File: src/rtl/riscv_fetch_stage.sv
// riscv_fetch_stage: instruction-fetch stage and IF/ID pipeline register of the
// pipelined RV32I core. It owns the PC, drives the instruction-memory request
// and handles variable memory latency. A one-entry skid buffer (the HOLD
// state) keeps a word that arrives while ID is stalled. EX-stage redirects
// flush the fetch path.
//
// Optional feature: define FETCH_PERF_EN to build the fetch-wait and flush
// performance counters. Without it, both perf ports read as zero and no
// counter flops exist.
module riscv_fetch_stage #(
  parameter logic [31:0] RESET_PC = 32'h0000_0000,
  parameter logic [31:0] NOP_INSN = 32'h0000_0013
) (
  input  logic        clk,
  input  logic        rst_n,
  input  logic        stall,
  input  logic        redirect_valid,
  input  logic [31:0] redirect_pc,
  output logic        imem_req,
  output logic [31:0] imem_addr,
  input  logic [31:0] imem_rdata,
  input  logic        imem_ready,
  output logic [31:0] id_ins_code,
  output logic [31:0] id_pc,
  output logic [31:0] id_pc_plus4,
  output logic        id_valid,
  output logic [31:0] perf_wait_cycles,
  output logic [31:0] perf_flushes
);

  // FETCH: a request is outstanding for pc_q. HOLD: the skid buffer holds the
  // word for pc_q and no request is made.
  typedef enum logic {
    FETCH = 1'b0,
    HOLD  = 1'b1
  } state_e;

  state_e      state_q, state_d;
  logic [31:0] pc_q, pc_d;
  logic [31:0] skid_q, skid_d;
  logic [31:0] id_ins_q, id_ins_d;
  logic [31:0] id_pc_q, id_pc_d;
  logic [31:0] id_pc_plus4_q, id_pc_plus4_d;
  logic        id_valid_q, id_valid_d;

  logic [31:0] pc_plus4;
  logic [31:0] redirect_target;
  logic        unused_redirect_lsbs;

  // Instructions are word aligned, so the low target bits carry no information.
  assign redirect_target      = {redirect_pc[31:2], 2'b00};
  assign unused_redirect_lsbs = ^redirect_pc[1:0];
  assign pc_plus4             = pc_q + 32'd4;

  assign imem_addr   = pc_q;
  assign imem_req    = (state_q == FETCH) && rst_n;
  assign id_ins_code = id_ins_q;
  assign id_pc       = id_pc_q;
  assign id_pc_plus4 = id_pc_plus4_q;
  assign id_valid    = id_valid_q;

  // Next-state logic for the PC, the skid buffer and the IF/ID register.
  always_comb begin
    // NOTE: every _d signal gets its hold value first, so any path that skips
    // an assignment keeps the register value instead of inferring a latch.
    state_d       = state_q;
    pc_d          = pc_q;
    skid_d        = skid_q;
    id_ins_d      = id_ins_q;
    id_pc_d       = id_pc_q;
    id_pc_plus4_d = id_pc_plus4_q;
    id_valid_d    = id_valid_q;

    unique case (state_q)
      FETCH: begin
        if (redirect_valid) begin
          // The branch in EX is older than anything fetched, so any memory
          // response this cycle is dropped.
          pc_d       = redirect_target;
          id_valid_d = 1'b0;
          id_ins_d   = NOP_INSN;
        end else if (imem_ready && !stall) begin
          id_ins_d      = imem_rdata;
          id_pc_d       = pc_q;
          id_pc_plus4_d = pc_plus4;
          id_valid_d    = 1'b1;
          pc_d          = pc_plus4;
        end else if (imem_ready) begin
          // ID cannot take the word yet. Park it so it is not lost, and stop
          // requesting until it drains.
          skid_d  = imem_rdata;
          state_d = HOLD;
        end else if (!stall) begin
          id_valid_d = 1'b0;
          id_ins_d   = NOP_INSN;
        end
      end
      HOLD: begin
        if (redirect_valid) begin
          pc_d       = redirect_target;
          id_valid_d = 1'b0;
          id_ins_d   = NOP_INSN;
          state_d    = FETCH;
        end else if (!stall) begin
          // pc_q has not moved since the word was captured, so it is still
          // the address of the skid contents.
          id_ins_d      = skid_q;
          id_pc_d       = pc_q;
          id_pc_plus4_d = pc_plus4;
          id_valid_d    = 1'b1;
          pc_d          = pc_plus4;
          state_d       = FETCH;
        end
      end
      default: state_d = FETCH;
    endcase
  end

  // State, PC, skid and IF/ID registers.
  always_ff @(posedge clk or negedge rst_n) begin
    if (!rst_n) begin
      state_q       <= FETCH;
      pc_q          <= {RESET_PC[31:2], 2'b00};
      // NOTE: the skid data register is reset along with its control, so a
      // reset taken in HOLD can never leave a stale word behind.
      skid_q        <= NOP_INSN;
      id_ins_q      <= NOP_INSN;
      id_pc_q       <= 32'h0000_0000;
      id_pc_plus4_q <= 32'h0000_0004;
      id_valid_q    <= 1'b0;
    end else begin
      // NOTE: sequential state uses non-blocking assignments only, so all
      // flops see the pre-edge values of each other.
      state_q       <= state_d;
      pc_q          <= pc_d;
      skid_q        <= skid_d;
      id_ins_q      <= id_ins_d;
      id_pc_q       <= id_pc_d;
      id_pc_plus4_q <= id_pc_plus4_d;
      id_valid_q    <= id_valid_d;
    end
  end

`ifdef FETCH_PERF_EN
  logic [31:0] perf_wait_q, perf_wait_d;
  logic [31:0] perf_flush_q, perf_flush_d;

  // Count cycles spent waiting on memory and the number of redirects taken.
  // Both counters wrap.
  always_comb begin
    perf_wait_d  = perf_wait_q;
    perf_flush_d = perf_flush_q;
    if ((state_q == FETCH) && !imem_ready) perf_wait_d = perf_wait_q + 32'd1;
    if (redirect_valid) perf_flush_d = perf_flush_q + 32'd1;
  end

  // Performance counter registers.
  always_ff @(posedge clk or negedge rst_n) begin
    if (!rst_n) begin
      perf_wait_q  <= 32'h0;
      perf_flush_q <= 32'h0;
    end else begin
      perf_wait_q  <= perf_wait_d;
      perf_flush_q <= perf_flush_d;
    end
  end

  assign perf_wait_cycles = perf_wait_q;
  assign perf_flushes     = perf_flush_q;
`else
  assign perf_wait_cycles = 32'h0;
  assign perf_flushes     = 32'h0;
`endif

endmodule

File: config.mk
export PLATFORM = asap7
export DESIGN_NAME = riscv_fetch_stage
export DESIGN_NICKNAME = d
export VERILOG_FILES = /design/src/rtl/riscv_fetch_stage.sv
export SDC_FILE = /design/constraint.sdc
export NUM_CORES = 1
export LEC_CHECK = 0
export ABC_AREA = 1
export BUFFER_PORTS_ARGS = -buffer_cell BUFx2_ASAP7_75t_R
export CORE_UTILIZATION = 40
export CORNER = BC
export CTS_BUF_LIST = BUFx4_ASAP7_75t_R BUFx8_ASAP7_75t_R
export CTS_CLUSTER_DIAMETER = 5
export CTS_CLUSTER_SIZE = 30
export DETAILED_ROUTE_END_ITERATION = 8
export PLACE_DENSITY = 0.65
export SLEW_MARGIN = 20
export SYNTH_ARGS = -nofsm -noshare
export SYNTH_HDL_FRONTEND = slang
export SYNTH_SLANG_ARGS = --single-unit
File: constraint.sdc
# times in ps, capacitances in fF
create_clock -name clk -period 230 [get_ports clk]
set_input_delay 0 -clock clk [delete_from_list [all_inputs] [get_ports clk]]
set_output_delay 0 -clock clk [all_outputs]
set_load 5 [all_outputs]
* Word-level counts from Yosys, hierarchy flattened *
Cells that the tools add are included.

storage, ports and cells
  logic and storage cells = 59
  flip-flop bits (word level) = 162
  input bits = 69

operators by class
  mux-type cells = 33
  bitwise operators = 3
  reductions and logical operators = 7
  $add $sub $neg = 1
  eq/ne operators = 8

operators with widths
  kind                   count
  $mux 32                16
  $pmux 32 s2            4
  $add 32x3->32 const B  1
  $mux 1                 11
  $ne 4x3->1 const B     2
  $reduce_and 4->1       2
  $ne 2x2->1 const B     3
  $pmux 1 s2             2
  $ne 3x2->1 const B     1
  $ne 3x3->1 const B     1
  $not 1->1              3
  $reduce_and 3->1       1
  $logic_and 1x1->1      2
  $ne 2x1->1 const B     1
  $reduce_and 2->1       1
  $logic_not 1->1        1

* Logic depth before layout (Yosys ltp) *
Gate-level depths: netlist of the first run.

  word-level depth = 5
  depth in mapped cells = 9
  depth with buffers taken out = 8

* Least setup slack after synthesis of the first run *
No wires, ideal clock.

  path type = reg2reg
  start point = reg pc_q[2], in the netlist imem_addr[2]
  end point = reg pc_q[17], in the netlist imem_addr[17]
  setup slack = 40.9 ps
  buffers on the path = 0
  stages on the path, launching flop included = 8
  data arrival time = 174.0 ps
  required time = 214.9 ps
  period minus slack after synthesis = 189.1 ps
  path through = DFFASRHQNx1 -> NOR2x2 -> NAND2x2 -> NOR2x2 -> NAND2x2 -> NAND2x1 -> AO21x2 -> NAND2x1

on the way
  word-level cells in the longest chain between the ends = 4
  elaborated cells between the ends (all ways) = 6

RTL lines
  item                               RTL line  source
  from (decl)                        39        logic [31:0] pc_q, pc_d;
  from (signal assigned)             123       pc_q <= {RESET_PC[31:2], 2'b00};
  from (signal assigned)             135       pc_q <= pc_d;
  $add 32x3->32 (*)                  53        assign pc_plus4 = pc_q + 32'd4;
  $mux 32, on equally long branches  104, 82
  $mux 32, on equally long branches  99, 76
  $pmux 32 s2 (*)                    74        unique case (state_q)

Mark *: on every way between the ends. The rest lies on a longest branch, timed or not. The select of a mux whose other input is x is not followed.
A chain may end at the register's enable or synchronous reset.

* Worst setup path in the final report of the first run *
Same ends and word-level chain as after synthesis.

==> results.sh, run 1 <==
export IMPL_status="complete, no violations"
export IMPL_die_area_um2=380
export IMPL_yosysTopAreaCell="DFFASRHQNx1"
export IMPL_cts_buffers=17
export IMPL_critical_path_top_delay_family="simple AND/OR/NAND/NOR gates"
export IMPL_hold_class="in2reg"
export IMPL_intPower_w=0.00194
export IMPL_drv_cap=0
export IMPL_synth_flop_cell="DFFASRHQNx1"
export IMPL_crit_fanout=10
export IMPL_synthDistinctLibCells=28
export IMPL_p_sw_share_pct=38.3
export IMPL_core_area_um2=301
export IMPL_setup_tns_ps=0
export IMPL_m4_wirelength_um=310
export IMPL_hold_viol=0
export IMPL_cts_resized=0
export IMPL_die_w_um=19.5
export IMPL_slew_violations=0
export IMPL_grt_max_degree=35
export IMPL_powerDensity_nw_per_um2=18300
export IMPL_grt_pass1_wl_um=4770
export IMPL_peakVddDrop_mv=5.89
export IMPL_wl_per_cell_um=1.80
export IMPL_vias_per_cell=5.99
export IMPL_wl_m2_um=1100
export IMPL_ios=263
export IMPL_hold_ws_ps=1.03
export IMPL_path_clk_slew_ps=15
export IMPL_worstPathRequired_ps=274
export IMPL_power_w=0.00315
export IMPL_ys_ff_latch=156
export IMPL_period_needed_ps=220
export IMPL_std_cell_rows=64
export IMPL_clock_fmax_mhz=4540
export IMPL_num_fill_cells=1586
export IMPL_arrival_ps=264
export IMPL_p_leak_nw=79.8
export IMPL_post_route_period_util_pct=95.7
export IMPL_start_util_pct=40.6
export IMPL_diodes=0
export IMPL_synth_area_um2=122
export IMPL_ys_async_sr_fraction_pct=100
export IMPL_critical_path_max_stage_delay_ps=54
export IMPL_critical_path_buf_inv_count=1
export IMPL_endpoint="imem_addr[17]"
export IMPL_grtUsageTotal_pct=9.65
export IMPL_cts_sinks=156
export IMPL_reg2reg_depth=8
export IMPL_cts_max_level=4
export IMPL_synth_warnings=1
export IMPL_path_cells="NOR2x2 -> NAND2x2 -> NOR2x2 -> NAND2x2 -> NAND2x1 -> AO21x2 -> NAND2x1 -> BUFx2"
export IMPL_synth_compound_area_share_pct=22.4
export IMPL_clock_path_buffers=2
export IMPL_place_congestion=0.573
export IMPL_postRouteAntennaNets=0
export IMPL_grt_pass1_vias=9369
export IMPL_endpoint_kind="flop"
export IMPL_yosysMostFrequentCell="DFFASRHQNx1"
export IMPL_clkLatencyLatePin_ps=59
export IMPL_syn_avg_cell_area_um2=0.139
export IMPL_portBuffers=190
export IMPL_cp_start_kind="flop"
export IMPL_routed_wl_m3_um=1520
export IMPL_grt_setup_unrepaired="false"
export IMPL_comb_power_share_pct=37.1
export IMPL_r2r_slack_ps=10
export IMPL_startpoint="imem_addr[2]"
export IMPL_p_sw_w=0.00121
export IMPL_synth_comb_area_leader="compound AO/OA/AOI/OAI gates"
export IMPL_postLayoutCellArea_um2=172
export IMPL_cts_root_buffer="BUFx4"
export IMPL_netlist_top_cells_area="DFFASRHQNx1 (48%), NAND2x1 (8.4%), AOI22x1 (6.2%), BUFx2 (6.0%), OA21x2 (5.7%)"
export IMPL_netlist_area_leader_share_pct=48.3
export IMPL_grt_ovfl_total=0
export IMPL_die_y_um=19.5
export IMPL_seqPwrFrac_pct=37.6
export IMPL_r2r_start="imem_addr[2]"
export IMPL_dr_pass1_iters=4
export IMPL_synth_commonest_cells="DFFASRHQNx1 (156), INVx1 (139), NAND2x1 (118)"
export IMPL_tightest_slew_ps=117
export IMPL_place_inst=1340
export IMPL_syn_inst=880
export IMPL_synth_xor_area_share_pct=0.524
export IMPL_yosysSeqAreaShare_pct=48.3
export IMPL_drc=0
export IMPL_setup_viol=0
export IMPL_max_slew_margin_rel_pct=63.6
export IMPL_cp_depth=8
export IMPL_drive_gt1_share_pct=43.1
export IMPL_finalWirelength_um=3040
export IMPL_crit_slowest_cell="DFFASRHQNx1"
export IMPL_criticalPathCategory="reg2reg"
export IMPL_tritoncts="built"
export IMPL_placed_area_um2=145
export IMPL_layout_cells_non_filler=1687
export IMPL_num_vias=10100
export IMPL_synth_fa_ha_area_share_pct=0
export IMPL_drt_iter0_drc=99
export IMPL_clock_power_share_pct=25.3
export IMPL_clock_skew_ps=4.35
export IMPL_hpwl_um=2060
export IMPL_synthSimpleGateAreaFrac_pct=16.9
export IMPL_reg2reg_to="imem_addr[17]"
export IMPL_fin_nets=1616
export IMPL_syn2layout_area_growth_pct=40.3
[layout make-up]
class                   instances  area [µm²]  area share [%]
clock inverters                10       0.816           0.475
well taps                     128        3.73            2.17
tie cells                     226        9.89            5.75
inverters                     143        6.33            3.68
clock buffers                  21        3.38            1.97
repair buffers                533        39.8            23.2
flip-flops and latches        156        59.1            34.4
multi-input cells             470        48.8            28.4
[metal layers]
metal | vias up | GRT usage (%) | share of wire [%]
M7 | - | 0 | 0
M6 | 0 | 0 | 0
M5 | 0 | 2.42 | 3.6
M4 | 153 | 3.12 | 10
M3 | 666 | 20.0 | 50
M2 | 5466 | 21.6 | 36
M1 | 3818 | - | -
[worst min-delay path, stage by stage]
cell     delay (ps)
BUFx2            10
BUFx2            12
BUFx2            13
AOI22x1           7
BUFx2            13
NAND2x1           5
BUFx2            12
[registers in the layout (all words and copies together), names as in the netlist]
signal,flops
id_ins_code,32
id_pc_plus4,30
skid_q,32
id_pc,30
imem_addr,30
id_valid,1
state_q,1
[kinds of logic (layout without fill, tap and decap cells)]
kind of cell	count (synthesis)	count (layout)
buf+inv	252	707
compound gates	238	238
simple gates	228	228
flops	156	156
xor+xnor	4	4
other cells	2	226
[cells in the final DEF (no fill, tap or decap), types with 9 or more instances in the layout]
cell type and instances:
AOI22x1 52, AND2x2 13, TIELOx1 70, INVx1 139
BUFx6f 9, BUFx8 17, AO21x1 48, BUFx3 19
NOR2x1 77, NAND2x1 118, OAI21x1 48, BUFx2 505
TIEHIx1 156, OAI22x1 11, OA21x2 68, DFFASRHQNx1 156
[through the flow]
stage / util, % / setup WS [ps]
after detailed placement: 48.0 / 26.9
after global placement: 48.0 / 27.5
final: 57.0 / 9.91
after global routing: 57.0 / 1.66
after floorplan: - / 40.9
after CTS: 56.0 / 10.6
[what timing repair did]
item | 4_1_cts | 5_1_grt
setup buffers | 0 | 0
endpoints found under the hold margin | 218 | 35
hold buffers | 275 | 41
[how the worst min path moves through the flow]
stage                               start              to  depth (start not counted)
after floorplan                     rst_n  id_ins_code[0]                          0
after global placement              rst_n       id_pc[28]                          1
after detailed placement            rst_n       id_pc[28]                          1
after CTS                      imem_ready         state_q                          3
after global routing      redirect_pc[16]   imem_addr[16]                          7
final                     redirect_pc[10]   imem_addr[10]                          7
[power groups by stage]
stage | sequential, W | combinational [W] | clock [W]
final | 0.00118 | 0.00117 | 0.000799
after detailed placement | 0.00120 | 0.00100 | 0
after global routing | 0.00119 | 0.00122 | 0.000836
after CTS | 0.00118 | 0.00115 | 0.000808
after floorplan | 0.00118 | 0.000779 | 0
after global placement | 0.00120 | 0.000999 | 0
(Power assumes the default switching activity.)
==> inputs of run 2 (changes only) <==
--- a/config.mk
+++ b/config.mk
@@ -7,6 +7,7 @@
 export LEC_CHECK = 0
 export ABC_AREA = 1
 export BUFFER_PORTS_ARGS = -buffer_cell BUFx2_ASAP7_75t_R
+export CORE_ASPECT_RATIO = 0.7
 export CORE_UTILIZATION = 40
 export CORNER = BC
 export CTS_BUF_LIST = BUFx4_ASAP7_75t_R BUFx8_ASAP7_75t_R
==> run 2 against run 1 <==
Register-to-register slack worse by 3 ps. Total power up 0.51%. Hold slack better by 1.1 ps. Clock skew up 0.086 ps. Clock-buffer cell count down 3. Sequential share of layout area down 0.60 points. Sequential power about the same. Largest power group unchanged.
==> results.sh, run 2 (same netlist as run 1, synthesis figures left out) <==
export IMPL_std_cell_rows=53
export IMPL_routed_wl_m3_um=1460
export IMPL_dr_pass1_iters=4
export IMPL_worstPathRequired_ps=286
export IMPL_fin_nets=1661
export IMPL_drc=0
export IMPL_peakVddDrop_mv=6.78
export IMPL_path_clk_slew_ps=14
export IMPL_layout_cells_non_filler=1711
export IMPL_setup_tns_ps=0
export IMPL_p_leak_nw=82.1
export IMPL_hold_ws_ps=2.08
export IMPL_tritoncts="built"
export IMPL_power_w=0.00317
export IMPL_pre_cts_slack_ps=25.1
export IMPL_hpwl_um=2100
export IMPL_crit_fanout=36
export IMPL_die_area_um2=381
export IMPL_post_route_period_util_pct=96.9
export IMPL_die_y_um=16.6
export IMPL_cts_resized=0
export IMPL_ios=263
export IMPL_powerDensity_nw_per_um2=18100
export IMPL_criticalPathCategory="reg2reg"
export IMPL_clkLatencyLatePin_ps=61
export IMPL_drive_gt1_share_pct=44.7
export IMPL_seq_area_um2=59.1
export IMPL_grtUsageTotal_pct=9.61
export IMPL_wl_per_cell_um=1.81
export IMPL_grt_pass1_vias=9433
export IMPL_slew_violations=0
export IMPL_clock_skew_ps=4.43
export IMPL_period_needed_ps=223
export IMPL_arrival_ps=279
export IMPL_cts_sinks=156
export IMPL_portBuffers=190
export IMPL_final_common_cell="BUFx2"
export IMPL_die_w_um=22.9
export IMPL_clock_path_buffers=2
export IMPL_wl_m2_um=1220
export IMPL_syn2layout_area_growth_pct=42.8
export IMPL_drv_cap=0
export IMPL_drt_iter0_drc=132
export IMPL_tightest_slew_ps=117
export IMPL_finalWirelength_um=3090
export IMPL_m4_wirelength_um=275
export IMPL_num_fill_cells=1587
export IMPL_grt_pass1_wl_um=4690
export IMPL_vias_per_cell=6.00
export IMPL_cts_root_buffer="BUFx4"
export IMPL_grt_max_degree=39
export IMPL_place_congestion=0.563
export IMPL_cts_buffers=17
export IMPL_setup_viol=0
export IMPL_hold_viol=0
export IMPL_start_util_pct=41.1
export IMPL_grt_setup_unrepaired="false"
export IMPL_grt_ovfl_total=0
export IMPL_core_area_um2=298
export IMPL_cts_max_level=4
export IMPL_multi_input_area_um2=48.8
export IMPL_status="complete, no violations"
export IMPL_num_vias=10300
export IMPL_diodes=0
export IMPL_endpoint_kind="flop"
export IMPL_place_inst=1317
export IMPL_hold_class="in2reg"
export IMPL_clock_fmax_mhz=4490
export IMPL_postRouteAntennaNets=0
export IMPL_final_cell_mix="BUFx2 (550), DFFASRHQNx1 (156), TIEHIx1 (156)"
export IMPL_fin_ws_ps=7.18
export IMPL_max_slew_margin_rel_pct=63.5
export IMPL_cp_start_kind="flop"
## run 2: changes by cell type in the layout (fill, tap and decap cells not counted), sizes merged
cell,previous run,this run
INV,153,155
CKINVDC,0,2
BUF,554,596
## run 2: worst max-delay path, stage by stage, from the launching register on
cell         delay (ps)
DFFASRHQNx1          50
INVx1                10
NOR2x1               15
NOR2x2               16
BUFx6f               24
AND2x2               31
AO21x1               16
BUFx2                14
AO21x1               16
BUFx2                14
## run 2: final timing paths
check	to	slack (ps)	from	cells after the start
max in group asynchronous	id_ins_code[4]	127	rst_n	7
worst max-delay path	imem_addr[2]	7	state_q	9
worst min register to register	id_pc_plus4[15]	38	id_pc_plus4[15]	1
worst min-delay path	id_pc_plus4[30]	2	stall	6
min in group asynchronous	id_pc_plus4[19]	8	rst_n	6
worst max register to register	imem_addr[2]	7	state_q	9
## run 2: area by class of cell
cell class / instances / area share [%]
tap: 106 / 1.77
sequential: 156 / 33.8
clock inverter: 14 / 0.875
inverter: 143 / 3.62
timing repair buffer: 578 / 24.6
clock buffer: 18 / 1.76
multi-input combinational: 470 / 27.9
tie: 226 / 5.65
## run 2: timing repair
| action | in CTS | in global routing |
|---|---|---|
| endpoints found under the hold margin | 220 | 52 |
| hold buffers | 272 | 89 |
| endpoints found under the setup margin | 0 | 1 |
| setup buffers | 0 | 1 |
## run 2: per-layer routing
layer  GRT usage (%)  share of wire (%)
M2              22.8                 39
M3              17.9                 47
M4              3.31                8.9
M5              3.46                4.7
M6                 0                  0
M7                 0                  0
## run 2: stage by stage
step,util (%),area (µm²)
global placement,48.2,144
global route,58.6,175
finish,58.6,175
detailed placement,48.2,144
CTS,56.4,168
floorplan,-,132
## run 2: power breakdown
group | total [W] | internal (W) | switching, W | leakage, nW
logic | 0.00118 | 0.000505 | 0.000680 | 60.5
clock network | 0.000798 | 0.000379 | 0.000419 | 3.45
registers | 0.00118 | 0.00105 | 0.000133 | 18.1
total | 0.00317 | 0.00193 | 0.00123 | 82.1
==> inputs of run 3 (changes only) <==
--- a/config.mk
+++ b/config.mk
@@ -14,7 +14,7 @@
 export CTS_CLUSTER_DIAMETER = 5
 export CTS_CLUSTER_SIZE = 30
 export DETAILED_ROUTE_END_ITERATION = 8
-export PLACE_DENSITY = 0.65
+export PLACE_DENSITY = 0.75
 export SLEW_MARGIN = 20
 export SYNTH_ARGS = -nofsm -noshare
 export SYNTH_HDL_FRONTEND = slang
==> constraint.sdc (replaced) <==
# times in ps, capacitances in fF
create_clock -name clk -period 280 [get_ports clk]
set_input_delay 0 -clock clk [delete_from_list [all_inputs] [get_ports clk]]
set_output_delay 0 -clock clk [all_outputs]
set_load 5 [all_outputs]
==> run 3 against run 2 <==
Die area is the same. Via count up 2.0%. Sequential share of layout area increased by 0.33 points. Sequential cell count unchanged. Clock-buffer cell count rose by 3. Critical path depth decreased by 1. Global-route usage increased by 0.13 points. Sequential power is 17% lower. Register-to-register slack better by 35 ps. Cell area shrank 0.96%. Final cell count decreased by 0.88%. Combinational power fell by 18%.
==> results.sh, run 3 (same netlist as run 1, synthesis figures left out) <==
export IMPL_clock_skew_ps=4.40
export IMPL_period_needed_ps=237
export IMPL_cp_start_kind="flop"
export IMPL_tightest_slew_ps=127
export IMPL_finalWirelength_um=3190
export IMPL_grt_setup_unrepaired="false"
export IMPL_path_clk_slew_ps=14
export IMPL_criticalPathCategory="reg2reg"
export IMPL_endpoint_kind="flop"
export IMPL_final_common_cell="BUFx2"
export IMPL_ios=263
export IMPL_p_leak_nw=80.9
export IMPL_drc=0
export IMPL_drv_cap=0
export IMPL_post_route_period_util_pct=84.8
export IMPL_slew_violations=0
export IMPL_die_area_um2=381
export IMPL_grt_pass1_vias=9578
export IMPL_hold_start="imem_rdata[1]"
export IMPL_cpMostUsedCell="AO21x1"
export IMPL_crit_slowest_cell="DFFASRHQNx1"
export IMPL_clock_power_share_pct=25.4
export IMPL_cts_max_level=4
export IMPL_utilization_pct=58.1
export IMPL_crit_fanout=29
export IMPL_r2r_start="state_q"
export IMPL_die_y_um=16.6
export IMPL_start_util_pct=41.1
export IMPL_seqPwrFrac_pct=37.4
export IMPL_num_fill_cells=1412
export IMPL_postLayoutCellArea_um2=173
export IMPL_vias_per_cell=6.18
export IMPL_cts_buffers=17
export IMPL_final_cell_mix="BUFx2 (545), DFFASRHQNx1 (156), TIEHIx1 (156)"
export IMPL_syn2layout_area_growth_pct=41.5
export IMPL_core_area_um2=298
export IMPL_worstPathRequired_ps=325
export IMPL_peakVddDrop_mv=5.91
export IMPL_num_vias=10500
export IMPL_clkLatencyLatePin_ps=61
export IMPL_p_sw_w=0.00100
export IMPL_powerDensity_nw_per_um2=15000
export IMPL_fin_nets=1646
export IMPL_critical_path_top_delay_family="buffers and inverters"
export IMPL_hold_ws_ps=4.03
export IMPL_hold_class="in2reg"
export IMPL_grt_ovfl_total=0
export IMPL_arrival_ps=283
export IMPL_routed_wl_m3_um=1510
export IMPL_setup_tns_ps=0
export IMPL_setup_viol=0
export IMPL_hold_viol=0
export IMPL_place_congestion=0.558
export IMPL_grtUsageTotal_pct=9.74
export IMPL_critical_path_max_stage_delay_ps=50
export IMPL_comb_power_share_pct=37.3
export IMPL_postRouteAntennaNets=0
export IMPL_cts_sinks=156
export IMPL_drive_gt1_share_pct=44.2
export IMPL_dr_pass1_iters=3
export IMPL_placed_area_um2=143
export IMPL_critical_path_buf_inv_count=3
export IMPL_clock_fmax_mhz=4210
export IMPL_hpwl_um=2100
export IMPL_intPower_w=0.00160
export IMPL_diodes=0
export IMPL_startpoint="state_q"
export IMPL_grt_pass1_wl_um=4790
export IMPL_wl_per_cell_um=1.88
export IMPL_path_cells="INVx1 -> NOR2x1 -> NOR2x2 -> INVx3 -> AO21x1 -> AO21x1 -> NAND2x1 -> BUFx2"
export IMPL_m4_wirelength_um=384
export IMPL_cts_root_buffer="BUFx4"
export IMPL_drt_iter0_drc=239
export IMPL_std_cell_rows=53
export IMPL_tritoncts="built"
export IMPL_wl_m2_um=1150
export IMPL_max_slew_margin_rel_pct=60.3
export IMPL_p_sw_share_pct=38.5
export IMPL_status="complete, no violations"
export IMPL_die_w_um=22.9
export IMPL_clock_path_buffers=2
export IMPL_portBuffers=190
export IMPL_grt_max_degree=54
run 3: cell count changes in the layout (fill, tap and decap cells not counted), sizes merged:
cell,previous run,this run
BUF,596,584
CKINVDC,2,0
INV,155,154
run 3: worst paths after layout:
path	endpoint	slack, ps	depth (start not counted)
min in group asynchronous	id_valid	6	6
max in group asynchronous	skid_q[0]	227	6
hold reg to reg	id_pc_plus4[15]	39	1
setup / recovery	imem_addr[14]	43	8
hold / removal	skid_q[1]	4	6
setup reg to reg	imem_addr[14]	43	8
run 3: layout make-up:
type / instances / area [µm²] / share of cell area [%]
sequential: 156 / 59.1 / 34.1
multi-input combinational: 470 / 48.8 / 28.2
timing repair buffer: 563 / 41.8 / 24.1
tie: 226 / 9.89 / 5.71
inverter: 143 / 6.33 / 3.65
clock buffer: 21 / 3.38 / 1.95
tap: 106 / 3.09 / 1.78
clock inverter: 11 / 0.846 / 0.488
run 3: layer usage:
| layer | GRT usage (%) | vias up | share of wire [%] |
|---|---|---|---|
| M6 | 0 | 0 | 0 |
| M4 | 3.82 | 205 | 12 |
| M5 | 2.99 | 2 | 4.6 |
| M1 | - | 3879 | - |
| M3 | 18.4 | 817 | 47 |
| M7 | 0 | - | 0 |
| M2 | 22.9 | 5572 | 36 |
run 3: timing repair:
action,4_1_cts,5_1_grt
hold endpoints to repair,158,212
setup buffers,0,0
gates resized for setup,0,0
hold buffers,270,86
run 3: tightest hold or removal path, stage by stage:
cell    delay (ps)
BUFx2           10
BUFx2           12
BUFx2           12
BUFx2           12
BUFx2           14
OA21x2          17
run 3: through the flow:
| step | instances | setup slack [ps] | total power [W] |
|---|---|---|---|
| after floorplan | 1104 | 90.9 | 0.00161 |
| after CTS | 1610 | 41.0 | 0.00257 |
| after global routing | 1696 | 31.7 | 0.00268 |
| after detailed placement | 1308 | 57.1 | 0.00181 |
| final | 1696 | 42.7 | 0.00260 |
| after global placement | 1308 | 59.2 | 0.00180 |
run 3: power groups by stage:
| stage | logic [W] | registers (W) | clock network, W |
|---|---|---|---|
| 3_3_place_gp | 0.000818 | 0.000986 | 0 |
| 3_5_place_dp | 0.000822 | 0.000987 | 0 |
| 5_1_grt | 0.00101 | 0.000981 | 0.000690 |
| 4_1_cts | 0.000933 | 0.000972 | 0.000667 |
| 2_1_floorplan | 0.000640 | 0.000973 | 0 |
| 6_report | 0.000970 | 0.000974 | 0.000660 |
